`src/rtl/uart_pkg.sv`:
```
// uart_pkg: shared UART receive-FIFO types and constants.
// Contents:
//   UART_RX_FIFO_DEPTH : default number of receive FIFO entries
//   UART_DWIDTH        : default character width
//   THR_*              : thr_sel encodings for the receive threshold interrupt
//   rx_entry_t         : packed FIFO entry {parity_err, frame_err, data}
package uart_pkg;
    localparam int UART_RX_FIFO_DEPTH = 16;
    localparam int UART_DWIDTH = 8;
    localparam logic [1:0] THR_ONE = 2'b00;
    localparam logic [1:0] THR_QUARTER = 2'b01;
    localparam logic [1:0] THR_HALF = 2'b10;
    localparam logic [1:0] THR_NEAR_FULL = 2'b11;
    typedef struct packed {
        logic parity_err;
        logic frame_err;
        logic [UART_DWIDTH-1:0] data;
    } rx_entry_t;
endpackage

```
`src/rtl/uart_fifo_mem.sv`:
```
// uart_fifo_mem: DEPTH x WIDTH storage, one synchronous write port, one asynchronous read port.
// Ports:
//   clk     : clock
//   i_we    : write enable
//   i_waddr : write address
//   i_wdata : write data
//   i_raddr : read address
//   o_rdata : read data (combinational from i_raddr)
// Contents are never reset.
module uart_fifo_mem #(
    parameter int DEPTH = 16,
    parameter int WIDTH = 10
) (
    input  logic                     clk,
    input  logic                     i_we,
    input  logic [$clog2(DEPTH)-1:0] i_waddr,
    input  logic [WIDTH-1:0]         i_wdata,
    input  logic [$clog2(DEPTH)-1:0] i_raddr,
    output logic [WIDTH-1:0]         o_rdata
);
    logic [WIDTH-1:0] r_mem [DEPTH];
    always_ff @(posedge clk) begin
        if (i_we) r_mem[i_waddr] <= i_wdata;
    end
    assign o_rdata = r_mem[i_raddr];
endmodule

```
`src/rtl/uart_rx_fifo.sv`:
```
// uart_rx_fifo: first-word fall-through receive FIFO with per-entry error tags and sticky overrun.
// Ports:
//   clk, rst                    : clock, synchronous active-high reset
//   wr_en, wdata                : write strobe and received character
//   frame_err_in, parity_err_in : error status of the character being written
//   rd_en                       : pop head entry
//   flush                       : discard all entries, clear overrun
//   ovr_clr                     : clear sticky overrun
//   rdata, frame_err, parity_err: head entry (valid while !empty)
//   empty, fifo_nfull, count    : occupancy status
//   overrun                     : sticky, set when a write is dropped on a full FIFO
//   thr_sel, rx_thr_irq         : occupancy threshold interrupt (only with RX_FIFO_THRESHOLD_EN)
// Build option: define RX_FIFO_THRESHOLD_EN to add the threshold interrupt.
module uart_rx_fifo
    import uart_pkg::*;
#(
    parameter int DEPTH = UART_RX_FIFO_DEPTH,
    parameter int DWIDTH = 8
) (
    input  logic                   clk,
    input  logic                   rst,
    input  logic                   wr_en,
    input  logic [DWIDTH-1:0]      wdata,
    input  logic                   frame_err_in,
    input  logic                   parity_err_in,
    input  logic                   rd_en,
    input  logic                   flush,
    input  logic                   ovr_clr,
    output logic [DWIDTH-1:0]      rdata,
    output logic                   frame_err,
    output logic                   parity_err,
    output logic                   empty,
    output logic                   fifo_nfull,
    output logic [$clog2(DEPTH):0] count,
`ifdef RX_FIFO_THRESHOLD_EN
    input  logic [1:0]             thr_sel,
    output logic                   rx_thr_irq,
`endif
    output logic                   overrun
);
    localparam int AW = $clog2(DEPTH);
    localparam int CW = AW + 1;
    logic [AW-1:0] r_wptr, r_rptr;
    logic [CW-1:0] r_count;
    logic r_ovr;
    logic w_full, w_empty, w_wr_acc, w_rd_acc, w_drop;
    logic [DWIDTH+1:0] w_head;
    assign w_full = r_count == CW'(DEPTH);
    assign w_empty = r_count == '0;
    // A write into a full FIFO is still accepted when a read frees a slot on the same edge.
    assign w_wr_acc = wr_en && (!w_full || rd_en);
    assign w_rd_acc = rd_en && !w_empty;
    assign w_drop = wr_en && w_full && !rd_en;
    always_ff @(posedge clk) begin
        if (rst || flush) begin
            r_wptr <= '0;
            r_rptr <= '0;
            r_count <= '0;
            r_ovr <= 1'b0;
        end else begin
            r_wptr <= r_wptr + AW'(w_wr_acc);
            r_rptr <= r_rptr + AW'(w_rd_acc);
            r_count <= r_count + CW'(w_wr_acc) - CW'(w_rd_acc);
            r_ovr <= w_drop ? 1'b1 : ovr_clr ? 1'b0 : r_ovr;
        end
    end
    // Entry layout matches rx_entry_t: {parity_err, frame_err, data}.
    uart_fifo_mem #(.DEPTH(DEPTH), .WIDTH(DWIDTH + 2)) u_mem (
        .clk     (clk),
        .i_we    (w_wr_acc && !rst && !flush),
        .i_waddr (r_wptr),
        .i_wdata ({parity_err_in, frame_err_in, wdata}),
        .i_raddr (r_rptr),
        .o_rdata (w_head)
    );
    assign {parity_err, frame_err, rdata} = w_head;
    assign empty = w_empty;
    assign fifo_nfull = w_full;
    assign count = r_count;
    assign overrun = r_ovr;
`ifdef RX_FIFO_THRESHOLD_EN
    logic [CW-1:0] w_level;
    always_comb begin
        w_level = thr_sel == THR_ONE     ? CW'(1)
                : thr_sel == THR_QUARTER ? CW'(DEPTH / 4)
                : thr_sel == THR_HALF    ? CW'(DEPTH / 2)
                :                          CW'(DEPTH - 2);
    end
    assign rx_thr_irq = r_count >= w_level;
`endif
endmodule

```
`config.mk`:
```
export PLATFORM = asap7
export DESIGN_NAME = uart_rx_fifo
export DESIGN_NICKNAME = d
export VERILOG_FILES = /design/src/rtl/uart_pkg.sv /design/src/rtl/uart_fifo_mem.sv /design/src/rtl/uart_rx_fifo.sv
export SDC_FILE = /design/constraint.sdc
export NUM_CORES = 1
export LEC_CHECK = 0
export BUFFER_PORTS_ARGS = -buffer_cell BUFx4_ASAP7_75t_R
export CORE_MARGIN = 1
export CORE_UTILIZATION = 36
export CORNER = BC
export DETAILED_ROUTE_END_ITERATION = 8
export GPL_TIMING_DRIVEN = 0
export SYNTH_ARGS = -nofsm -noshare
export SYNTH_HDL_FRONTEND = slang
export SYNTH_SLANG_ARGS = --single-unit
export TNS_END_PERCENT = 50
```
`constraint.sdc`:
```
# times in ps, capacitances in fF
create_clock -name clk -period 330 [get_ports clk]
set_clock_uncertainty 5 [all_clocks]
set_input_delay 16.5 -clock clk [delete_from_list [all_inputs] [get_ports clk]]
set_output_delay 16.5 -clock clk [all_outputs]
set_load 0.5 [all_outputs]
```
==> results of run 1 <==
==> logic make-up (layout without fill, tap and decap cells) <==
family	after synthesis	count (layout)	synth area share
buffers and inverters	253	353	0.1099
AO/OA/AOI/OAI	274	274	0.2350
flip-flops	174	174	0.4094
adder cells (fa/ha/maj)	1	1	0.001647
XOR/XNOR	7	7	0.009058
AND/OR/NAND/NOR	319	319	0.2350
==> layout by cell type (no fill, tap or decap) <==
master,count
AND2x2,18
AND3x1,80
AND4x1,33
AND5x1,1
AO211x2,2
AO21x1,103
AO31x2,1
AO32x1,1
AOI211x1,2
AOI21x1,2
BUFx10,16
BUFx12,4
BUFx2,124
BUFx24,3
BUFx3,1
BUFx4,33
BUFx4f,1
DFFHQNx1,174
FAx1,1
INVx1,166
INVx3,5
NAND2x1,102
NAND3x1,1
NOR2x1,11
NOR3x1,2
OA211x2,81
OA21x2,60
OA33x2,20
OAI21x1,2
OR2x2,3
OR3x1,37
OR4x1,28
OR5x1,3
XNOR2x2,6
XOR2x2,1
==> through the flow <==
| stage | util | setup slack [ps] |
|---|---|---|
| global route | 0.4118 | 14.47 |
| floorplan | - | 75.20 |
| detailed placement | 0.3857 | 54.95 |
| CTS | 0.4118 | 23.13 |
| global placement | 0.3857 | 57.26 |
| finish | 0.4118 | 20.00 |
==> routing by layer <==
layer	wire, um	GRT usage	vias to the layer above
M1	-	-	3691
M2	1313	0.2211	5396
M3	1641	0.1928	605
M4	351	0.02805	38
M5	34	0.01433	0
M6	0	0	0
M7	0	0	-
==> worst min-delay path by stage <==
stage,startpoint,end,slack [ps]
6_report,rd_en,r_rptr[0],3
5_1_grt,rd_en,count[0],2
4_1_cts,rd_en,r_rptr[0],1
3_5_place_dp,rst,count[1],38
3_3_place_gp,rst,count[1],38
2_1_floorplan,rst,count[1],16
==> power by group through the flow <==
stage                     combinational [mW]  clock, mW  sequential (mW)
final                                  0.248      0.821            0.868
after global routing                   0.257      0.846            0.869
after CTS                              0.247      0.823            0.869
after detailed placement               0.235          0            0.894
after global placement                 0.236          0            0.894
after floorplan                        0.169          0            0.892
==> worst max-delay path, stage by stage, from the launching register on <==
cell and delay, ps:
DFFHQNx1 34, BUFx2 24, BUFx2 30, BUFx2 29, OA211x2 29, OA33x2 33, AND2x2 18, BUFx4 17
==> area by class of cell <==
type,instances,area (um^2),share of cell area
Inverter,166,7.261,0.05185
Tap cell,136,3.966,0.02832
Clock inverter,5,0.3645,0.002603
Timing Repair Buffer,69,5.963,0.04258
Clock buffer,26,5.803,0.04144
Buffer,87,6.357,0.04539
Sequential cell,174,50.74,0.3623
Multi-Input combinational cell,601,59.59,0.4255
==> registers in the layout (all words and copies together) (netlist names) <==
name / count
count: 5
overrun: 1
r_rptr: 4
r_wptr: 4
u_mem.r_mem: 160
==> timing repair <==
action                     4_1_cts  5_1_grt
hold endpoints to repair        71        0
setup endpoints to repair        0        0
hold buffers                    37        0
setup buffers                    0        0
==> impl_metrics.env, run 1 <==
export IMPL_wl_mm=3.339
export IMPL_grt_usage=0.09420
export IMPL_ys_ff_latch=174
export IMPL_setup_viol=0
export IMPL_cts_made_buffers=17
export IMPL_area_growth_syn_to_layout_pct=12.99
export IMPL_tns_ps=0
export IMPL_drc=0
export IMPL_seq_area_frac_synth=0.4094
export IMPL_p_sw_frac=0.2332
export IMPL_clock_path_buffers=2
export IMPL_root_buffer="BUFx4"
export IMPL_maxSlewHeadroom=0.6528
export IMPL_cp_start_kind="register"
export IMPL_reg2reg_to="u_mem.r_mem[14][5]"
export IMPL_placed_area_um2=131.2
export IMPL_vias=9730
export IMPL_htreeDepth=4
export IMPL_dieArea_um2=422.5
export IMPL_ys_flop_type="DFFHQNx1"
export IMPL_power_leakage_nw=96.94
export IMPL_p_sw_mw=0.4516
export IMPL_timing_fmax_ghz=3.226
export IMPL_start_util=0.3645
export IMPL_via_per_inst=7.698
export IMPL_wl_per_cell_um=2.642
export IMPL_min_period_ps=310.0
export IMPL_fin_cells=1264
export IMPL_crit_type="register to output pin"
export IMPL_drv_slew=0
export IMPL_overflow=0
export IMPL_portBuffers=32
export IMPL_fill_cells=1732
export IMPL_rsz0062_at_grt="no"
export IMPL_yosysMostFrequentCell="DFFHQNx1"
export IMPL_rr_worst_depth=6
export IMPL_cts_resized_gates=0
export IMPL_clock_power_share=0.424
export IMPL_worst_pin_slew_ps=111.1
export IMPL_drive_gt1_frac=0.3360
export IMPL_final_nets=1133
export IMPL_rrSetupSlack_ps=58
export IMPL_maxCapViolCount=0
export IMPL_clk_latency_ps=65
export IMPL_clock_sinks=174
export IMPL_crit_path_end_kind="output pin"
export IMPL_syn_avg_cell_area_um2=0.1206
export IMPL_placed_cells=1196
export IMPL_die_y_um=20.56
export IMPL_fin_area_um2=140.0
export IMPL_crit_arrival_ps=289
export IMPL_worstPathMaxFanout=10
export IMPL_syn_inst=1028
export IMPL_yosys_top_cells_count="DFFHQNx1, INVx1, AO21x1"
export IMPL_antenna_cells=0
export IMPL_grt_pass1_vias=8500
export IMPL_cts_tree="done"
export IMPL_internal_power_mw=1.485
export IMPL_design_core_area_um2=340.1
export IMPL_critical_path_startpoint="r_rptr[1]"
export IMPL_dr_pass1_iters=4
export IMPL_hold_worst_slack_ps=3.162
export IMPL_clk_pin_slew_ps=14
export IMPL_finalPower_mw=1.937
export IMPL_die_w_um=20.56
export IMPL_io_pins=34
export IMPL_yosysWarnings=1
export IMPL_synth_top_area_share=0.4094
export IMPL_yosys_area_top_type="DFFHQNx1"
export IMPL_peakVddDrop_v=0.005075
export IMPL_grt_pass1_wl_mm=4.834
export IMPL_netlist_area_um2=123.9
export IMPL_critPathCapture="rdata[4]"
export IMPL_pwr_share_seq=0.448
export IMPL_min_path_cells=5
export IMPL_hold_viol=0
export IMPL_hp_class="input port to register"
export IMPL_hpwl_mm=2.319
export IMPL_gp_congestion=0.5850
export IMPL_async_reset_ff_frac=0
export IMPL_postRouteAntennaNets=0
export IMPL_yosys_top_cells_area="DFFHQNx1, OA211x2, AO21x1"
export IMPL_syn_nets=1045
export IMPL_synth_distinct_cells=29
export IMPL_crit_required_ps=309
export IMPL_comb_power_share=0.128
export IMPL_grt_max_degree=17
export IMPL_r2r_start="count[1]"
export IMPL_drtIter0Drc=250
export IMPL_status="complete, no violations"
export IMPL_fp_row_count=68
export IMPL_fin_crit_sh=0.9394
export IMPL_power_density_nw_per_um2=13830
Note: power is estimated with default switching activity, not from simulation.
==> run 2, diff against run 1 <==
- SETUP_SLACK_MARGIN: unset -> 40.0
==> run 2 against run 1 <==
Sequential power hardly changed. Maximum frequency is 9.7% higher. Power barely moved. Combinational power barely moved. Die area did not move. First-iteration DRC count up 16%.
==> impl_metrics.env, run 2 (synthesized netlist as in run 1, its figures left out) <==
export IMPL_min_path_cells=6
export IMPL_min_period_ps=282.6
export IMPL_die_y_um=20.56
export IMPL_drv_slew=0
export IMPL_antenna_cells=0
export IMPL_start_util=0.3645
export IMPL_maxCapViolCount=0
export IMPL_clk_latency_ps=65
export IMPL_mostFrequentLayoutCells="DFFHQNx1, INVx1, BUFx2, AO21x1, NAND2x1"
export IMPL_gp_congestion=0.5850
export IMPL_fin_cells=1270
export IMPL_hpwl_mm=2.319
export IMPL_via_per_inst=7.643
export IMPL_clock_sinks=174
export IMPL_drive_gt1_frac=0.3404
export IMPL_area_growth_syn_to_layout_pct=13.64
export IMPL_overflow=0
export IMPL_root_buffer="BUFx4"
export IMPL_cp_start_kind="register"
export IMPL_postRouteAntennaNets=0
export IMPL_fin_ws_ps=47.36
export IMPL_dieArea_um2=422.5
export IMPL_worst_pin_slew_ps=110.4
export IMPL_grt_pass1_vias=8530
export IMPL_rr_worst_depth=6
export IMPL_crit_required_ps=309
export IMPL_clk_pin_slew_ps=13
export IMPL_mostFrequentLayoutCell="DFFHQNx1"
export IMPL_dp_slack_ps=54.95
export IMPL_setup_viol=0
export IMPL_design_core_area_um2=340.1
export IMPL_fp_row_count=68
export IMPL_tns_ps=0
export IMPL_crit_arrival_ps=261
export IMPL_drc=0
export IMPL_peakVddDrop_v=0.005044
export IMPL_cts_tree="done"
export IMPL_io_pins=34
export IMPL_regMostFlops="u_mem.r_mem"
export IMPL_maxSlewHeadroom=0.6549
export IMPL_timing_fmax_ghz=3.538
export IMPL_htreeDepth=4
export IMPL_rsz0062_at_grt="no"
export IMPL_power_leakage_nw=98.73
export IMPL_grt_usage=0.09428
export IMPL_crit_path_end_kind="output pin"
export IMPL_fill_cells=1734
export IMPL_grt_max_degree=17
export IMPL_status="complete, no violations"
export IMPL_worstPathMaxFanout=11
export IMPL_die_w_um=20.56
export IMPL_hp_class="input port to register"
export IMPL_cts_made_buffers=17
export IMPL_grt_pass1_wl_mm=4.841
export IMPL_power_density_nw_per_um2=13760
export IMPL_dr_pass1_iters=4
export IMPL_placed_cells=1196
export IMPL_fin_crit_sh=0.8565
export IMPL_final_nets=1139
export IMPL_largest_reg_flops=160
export IMPL_multi_input_area_um2=59.59
export IMPL_fin_area_um2=140.9
export IMPL_hold_viol=0
export IMPL_placed_area_um2=131.2
export IMPL_crit_type="register to output pin"
export IMPL_seq_area_um2=50.75
export IMPL_wl_per_cell_um=2.647
export IMPL_drtIter0Drc=289
export IMPL_portBuffers=32
export IMPL_vias=9707
export IMPL_utilization=0.4142
export IMPL_clock_path_buffers=2
export IMPL_wl_mm=3.362
## run 2: cell types whose count changed in the layout (fill, tap and decap cells not counted), sizes merged
cell  before  now
BUF      182  188
## run 2: worst max-delay path: stages (launching register included)
cell,delay [ps]
DFFHQNx1,38
BUFx6f,18
BUFx6f,17
BUFx3,19
OA211x2,27
OA33x2,33
AND2x2,18
BUFx4,17
## run 2: path summary, 6_finish.rpt
kind / startpoint / end / slack, ps
setup / recovery: r_rptr[1] / rdata[4] / 47
hold / removal: flush / count[1] / 6
setup reg to reg: count[1] / u_mem.r_mem[14][5] / 59
hold reg to reg: u_mem.r_mem[10][3] / u_mem.r_mem[10][3] / 40
## run 2: cell type report
type | count | area share
clock inverters | 5 | 0.002588
inverters | 166 | 0.05155
well taps | 136 | 0.02815
multi-input cells | 601 | 0.4230
clock buffers | 26 | 0.04120
plain buffers | 87 | 0.04720
flip-flops and latches | 174 | 0.3603
repair buffers | 75 | 0.04596
## run 2: what timing repair did
action	in CTS	in global routing
hold endpoints to repair	71	0
pin swaps	0	0
setup buffers	0	4
endpoints found under the setup margin	10	10
cloned	0	1
gates resized for setup	11	7
hold buffers	38	0
## run 2: per-stage QoR
step                hold slack [ps]  power, mW
floorplan                     15.55      1.061
detailed placement            38.34      1.130
global placement              38.10      1.130
CTS                           3.265      1.940
global route                  4.113      1.974
finish                        6.053      1.938
## run 2: per-layer routing
| layer | track usage | wire (um) | vias to the layer above |
|---|---|---|---|
| M7 | 0 | 0 | - |
| M6 | 0 | 0 | 0 |
| M5 | 0.01433 | 35 | 0 |
| M4 | 0.02805 | 366 | 40 |
| M3 | 0.1928 | 1652 | 604 |
| M2 | 0.2214 | 1308 | 5360 |
| M1 | - | - | 3703 |
## run 2: where the power goes
part	internal (mW)	switching (mW)
clock network	0.506	0.314
registers	0.846	0.0216
logic	0.134	0.116
==> run 3, diff against run 2 <==
- ABC_AREA: unset -> 1
- MAX_ROUTING_LAYER: unset -> M5
==> run 3 against run 2 <==
Power fell by 6.5%. Routed wire length fell by 11%. Critical path type unchanged. Utilization rose by 0.42 points. Via count fell by 13%. Clock power fell by 14%. Sequential power fell by 0.7%. Largest cell class unchanged. Die area fell by 4.2%.
==> impl_metrics.env, run 3 <==
export IMPL_mostFrequentLayoutCells="AO21x1, NAND2x1, DFFHQNx1, OA21x2, BUFx2"
export IMPL_htreeDepth=4
export IMPL_yosys_top_cells_count="AO21x1, NAND2x1, DFFHQNx1"
export IMPL_crit_arrival_ps=261
export IMPL_die_w_um=20.12
export IMPL_hpwl_mm=2.064
export IMPL_r2r_start="count[2]"
export IMPL_whs_endpoint="u_mem.r_mem[6][0]"
export IMPL_comb_power_share=0.132
export IMPL_gp_congestion=0.6168
export IMPL_syn_inst=903
export IMPL_multi_input_area_um2=59.41
export IMPL_min_period_ps=282.8
export IMPL_synth_distinct_cells=24
export IMPL_hold_start="wdata[0]"
export IMPL_status="complete, no violations"
export IMPL_async_reset_ff_frac=0
export IMPL_netlist_area_um2=118.2
export IMPL_root_buffer="BUFx4"
export IMPL_rr_worst_depth=13
export IMPL_fill_cells=1627
export IMPL_vias=8429
export IMPL_crit_path_end_kind="output pin"
export IMPL_synth_compound_area_share=0.3130
export IMPL_dieArea_um2=404.9
export IMPL_min_path_cells=4
export IMPL_crit_type="register to output pin"
export IMPL_worstPathMaxFanout=10
export IMPL_drv_slew=0
export IMPL_synthAdderAreaFrac=0.001726
export IMPL_cts_made_buffers=17
export IMPL_slowest_delay_ps=39
export IMPL_power_leakage_nw=101.4
export IMPL_largest_reg_flops=160
export IMPL_grt_usage=0.1182
export IMPL_io_pins=34
export IMPL_rrSetupSlack_ps=53
export IMPL_maxSlewHeadroom=0.8113
export IMPL_start_util=0.3668
export IMPL_crit_slowest_cell="DFFHQNx1"
export IMPL_drive_gt1_frac=0.3835
export IMPL_via_per_inst=7.336
export IMPL_critical_path_startpoint="r_rptr[0]"
export IMPL_synth_top_area_share=0.4292
export IMPL_critical_path_top_delay_family="compound AO/OA/AOI/OAI gates"
export IMPL_portBuffers=33
export IMPL_yosysWarnings=1
export IMPL_seq_area_um2=50.77
export IMPL_drc=0
export IMPL_antenna_cells=0
export IMPL_synthSimpleGateAreaFrac=0.1836
export IMPL_rsz0062_at_grt="yes"
export IMPL_p_sw_frac=0.2449
export IMPL_peakVddDrop_v=0.003963
export IMPL_syn_nets=920
export IMPL_dr_pass1_iters=4
export IMPL_fin_crit_sh=0.8569
export IMPL_reg2reg_to="count[4]"
export IMPL_maxCapViolCount=0
export IMPL_hp_class="input port to register"
export IMPL_postRouteAntennaNets=0
export IMPL_design_core_area_um2=322.4
export IMPL_fin_area_um2=134.9
export IMPL_yosys_area_top_type="DFFHQNx1"
export IMPL_mostFrequentLayoutCell="AO21x1"
export IMPL_placed_area_um2=125.4
export IMPL_pwr_share_seq=0.476
export IMPL_yosys_top_cells_area="DFFHQNx1, AO21x1, OA21x2"
export IMPL_final_nets=1021
export IMPL_internal_power_mw=1.367
export IMPL_syn_avg_cell_area_um2=0.1309
export IMPL_wl_mm=3.004
export IMPL_grt_pass1_vias=7382
export IMPL_path_buf_inv=4
export IMPL_synth_xor_xnor_area_share=0.004070
export IMPL_yosysMostFrequentCell="AO21x1"
export IMPL_ys_flop_type="DFFHQNx1"
export IMPL_area_growth_syn_to_layout_pct=14.08
export IMPL_critical_path_cell_chain="BUFx6f -> INVx4 -> BUFx6f -> AO21x1 -> AO21x1 -> AO21x1 -> AO21x1 -> OAI21x1 -> BUFx4"
export IMPL_setup_viol=0
export IMPL_synth_comb_area_leader="compound AO/OA/AOI/OAI gates"
export IMPL_clk_latency_ps=64
export IMPL_worst_pin_slew_ps=60.38
export IMPL_grt_pass1_wl_mm=4.437
export IMPL_tns_ps=0
export IMPL_die_y_um=20.12
export IMPL_overflow=0
export IMPL_drtIter0Drc=120
export IMPL_p_sw_mw=0.4434
export IMPL_crit_required_ps=309
export IMPL_grt_max_degree=17
export IMPL_power_density_nw_per_um2=13430
export IMPL_timing_fmax_ghz=3.536
export IMPL_cts_tree="done"
export IMPL_cp_start_kind="register"
export IMPL_clock_sinks=174
export IMPL_clk_pin_slew_ps=14
export IMPL_ys_ff_latch=174
export IMPL_regMostFlops="u_mem.r_mem"
export IMPL_fp_row_count=66
export IMPL_critPathMostFrequentCell="AO21x1"
export IMPL_hold_viol=0
export IMPL_wl_per_cell_um=2.614
export IMPL_seq_area_frac_synth=0.4292
export IMPL_clock_path_buffers=2
export IMPL_clock_power_share=0.392
## run 3: cell types whose count changed after synthesis, sizes merged, moves of 5 or more
cell   before  now
AND3       80   20
AND4       33    1
AO21      103  200
AOI21       2    7
BUF        87   77
INV       166   23
NAND2     102  187
OA21       60  164
OA211      81    0
OA33       20    0
OAI21       2   13
OR3        37    0
OR4        28    1
XNOR2       6    1
## run 3: power by group through the flow
stage | combinational, mW | clock [mW] | sequential, mW
2_1_floorplan | 0.163 | 0 | 0.887
5_1_grt | 0.250 | 0.739 | 0.862
3_3_place_gp | 0.224 | 0 | 0.889
3_5_place_dp | 0.224 | 0 | 0.889
6_report | 0.239 | 0.709 | 0.862
4_1_cts | 0.236 | 0.714 | 0.862
## run 3: worst max-delay path by stage
stage,endpoint,cells after the start
floorplan,count[4],12
global placement,count[4],12
detailed placement,count[4],12
CTS,frame_err,9
global route,rdata[5],9
finish,frame_err,9
## run 3: routing by layer
| layer | wire [um] | track usage | vias up |
|---|---|---|---|
| M1 | - | - | 3235 |
| M2 | 1315 | 0.2280 | 4768 |
| M3 | 1421 | 0.1770 | 385 |
| M4 | 221 | 0.01841 | 41 |
| M5 | 46 | 0.01810 | 0 |
| M6 | 0 | - | 0 |
| M7 | 0 | - | - |
## run 3: cell families (layout without fill, tap and decap cells)
| family | Yosys count | after routing |
|---|---|---|
| flip-flops | 174 | 174 |
| AO/OA/AOI/OAI | 387 | 387 |
| AND/OR/NAND/NOR | 238 | 238 |
| adder cells (fa/ha/maj) | 1 | 1 |
| buffers and inverters | 100 | 214 |
| XOR/XNOR | 3 | 3 |
## run 3: through the flow
stage,power (mW),hold slack [ps],util,setup WS [ps],instances
global route,1.851,-0.1458,0.4184,38.09,1149
CTS,1.812,0.3253,0.4162,40.20,1144
finish,1.811,2.778,0.4184,47.21,1149
detailed placement,1.113,34.71,0.3891,36.81,1068
global placement,1.113,34.31,0.3891,39.32,1068
floorplan,1.050,17.07,-,54.29,903
## run 3: cell type report
| cell class | count | share of cell area |
|---|---|---|
| Sequential cell | 174 | 0.3764 |
| Tap cell | 132 | 0.02854 |
| Clock buffer | 25 | 0.03448 |
| Buffer | 77 | 0.05621 |
| Clock inverter | 7 | 0.004216 |
| Inverter | 23 | 0.007891 |
| Timing Repair Buffer | 82 | 0.05178 |
| Multi-Input combinational cell | 629 | 0.4405 |
## run 3: worst register-to-register path: stages (launching register included)
cell and delay (ps):
DFFHQNx1 38, BUFx6f 18, NAND2x2 16, NOR2x1 20
AOI21x1 18, INVx1 17, XOR2x2 29, OR2x2 15
INVx1 9, FAx1 29, AO21x1 19, NAND2x1 10
AOI21x1 10, OA21x2 17
## run 3: timing repair
| action | 4_1_cts | 5_1_grt |
|---|---|---|
| pin swaps | 0 | 2 |
| setup buffers | 0 | 3 |
| setup endpoints to repair | 10 | 11 |
| resized for setup | 15 | 12 |
| hold buffers | 44 | 2 |
| endpoints found under the hold margin | 68 | 9 |
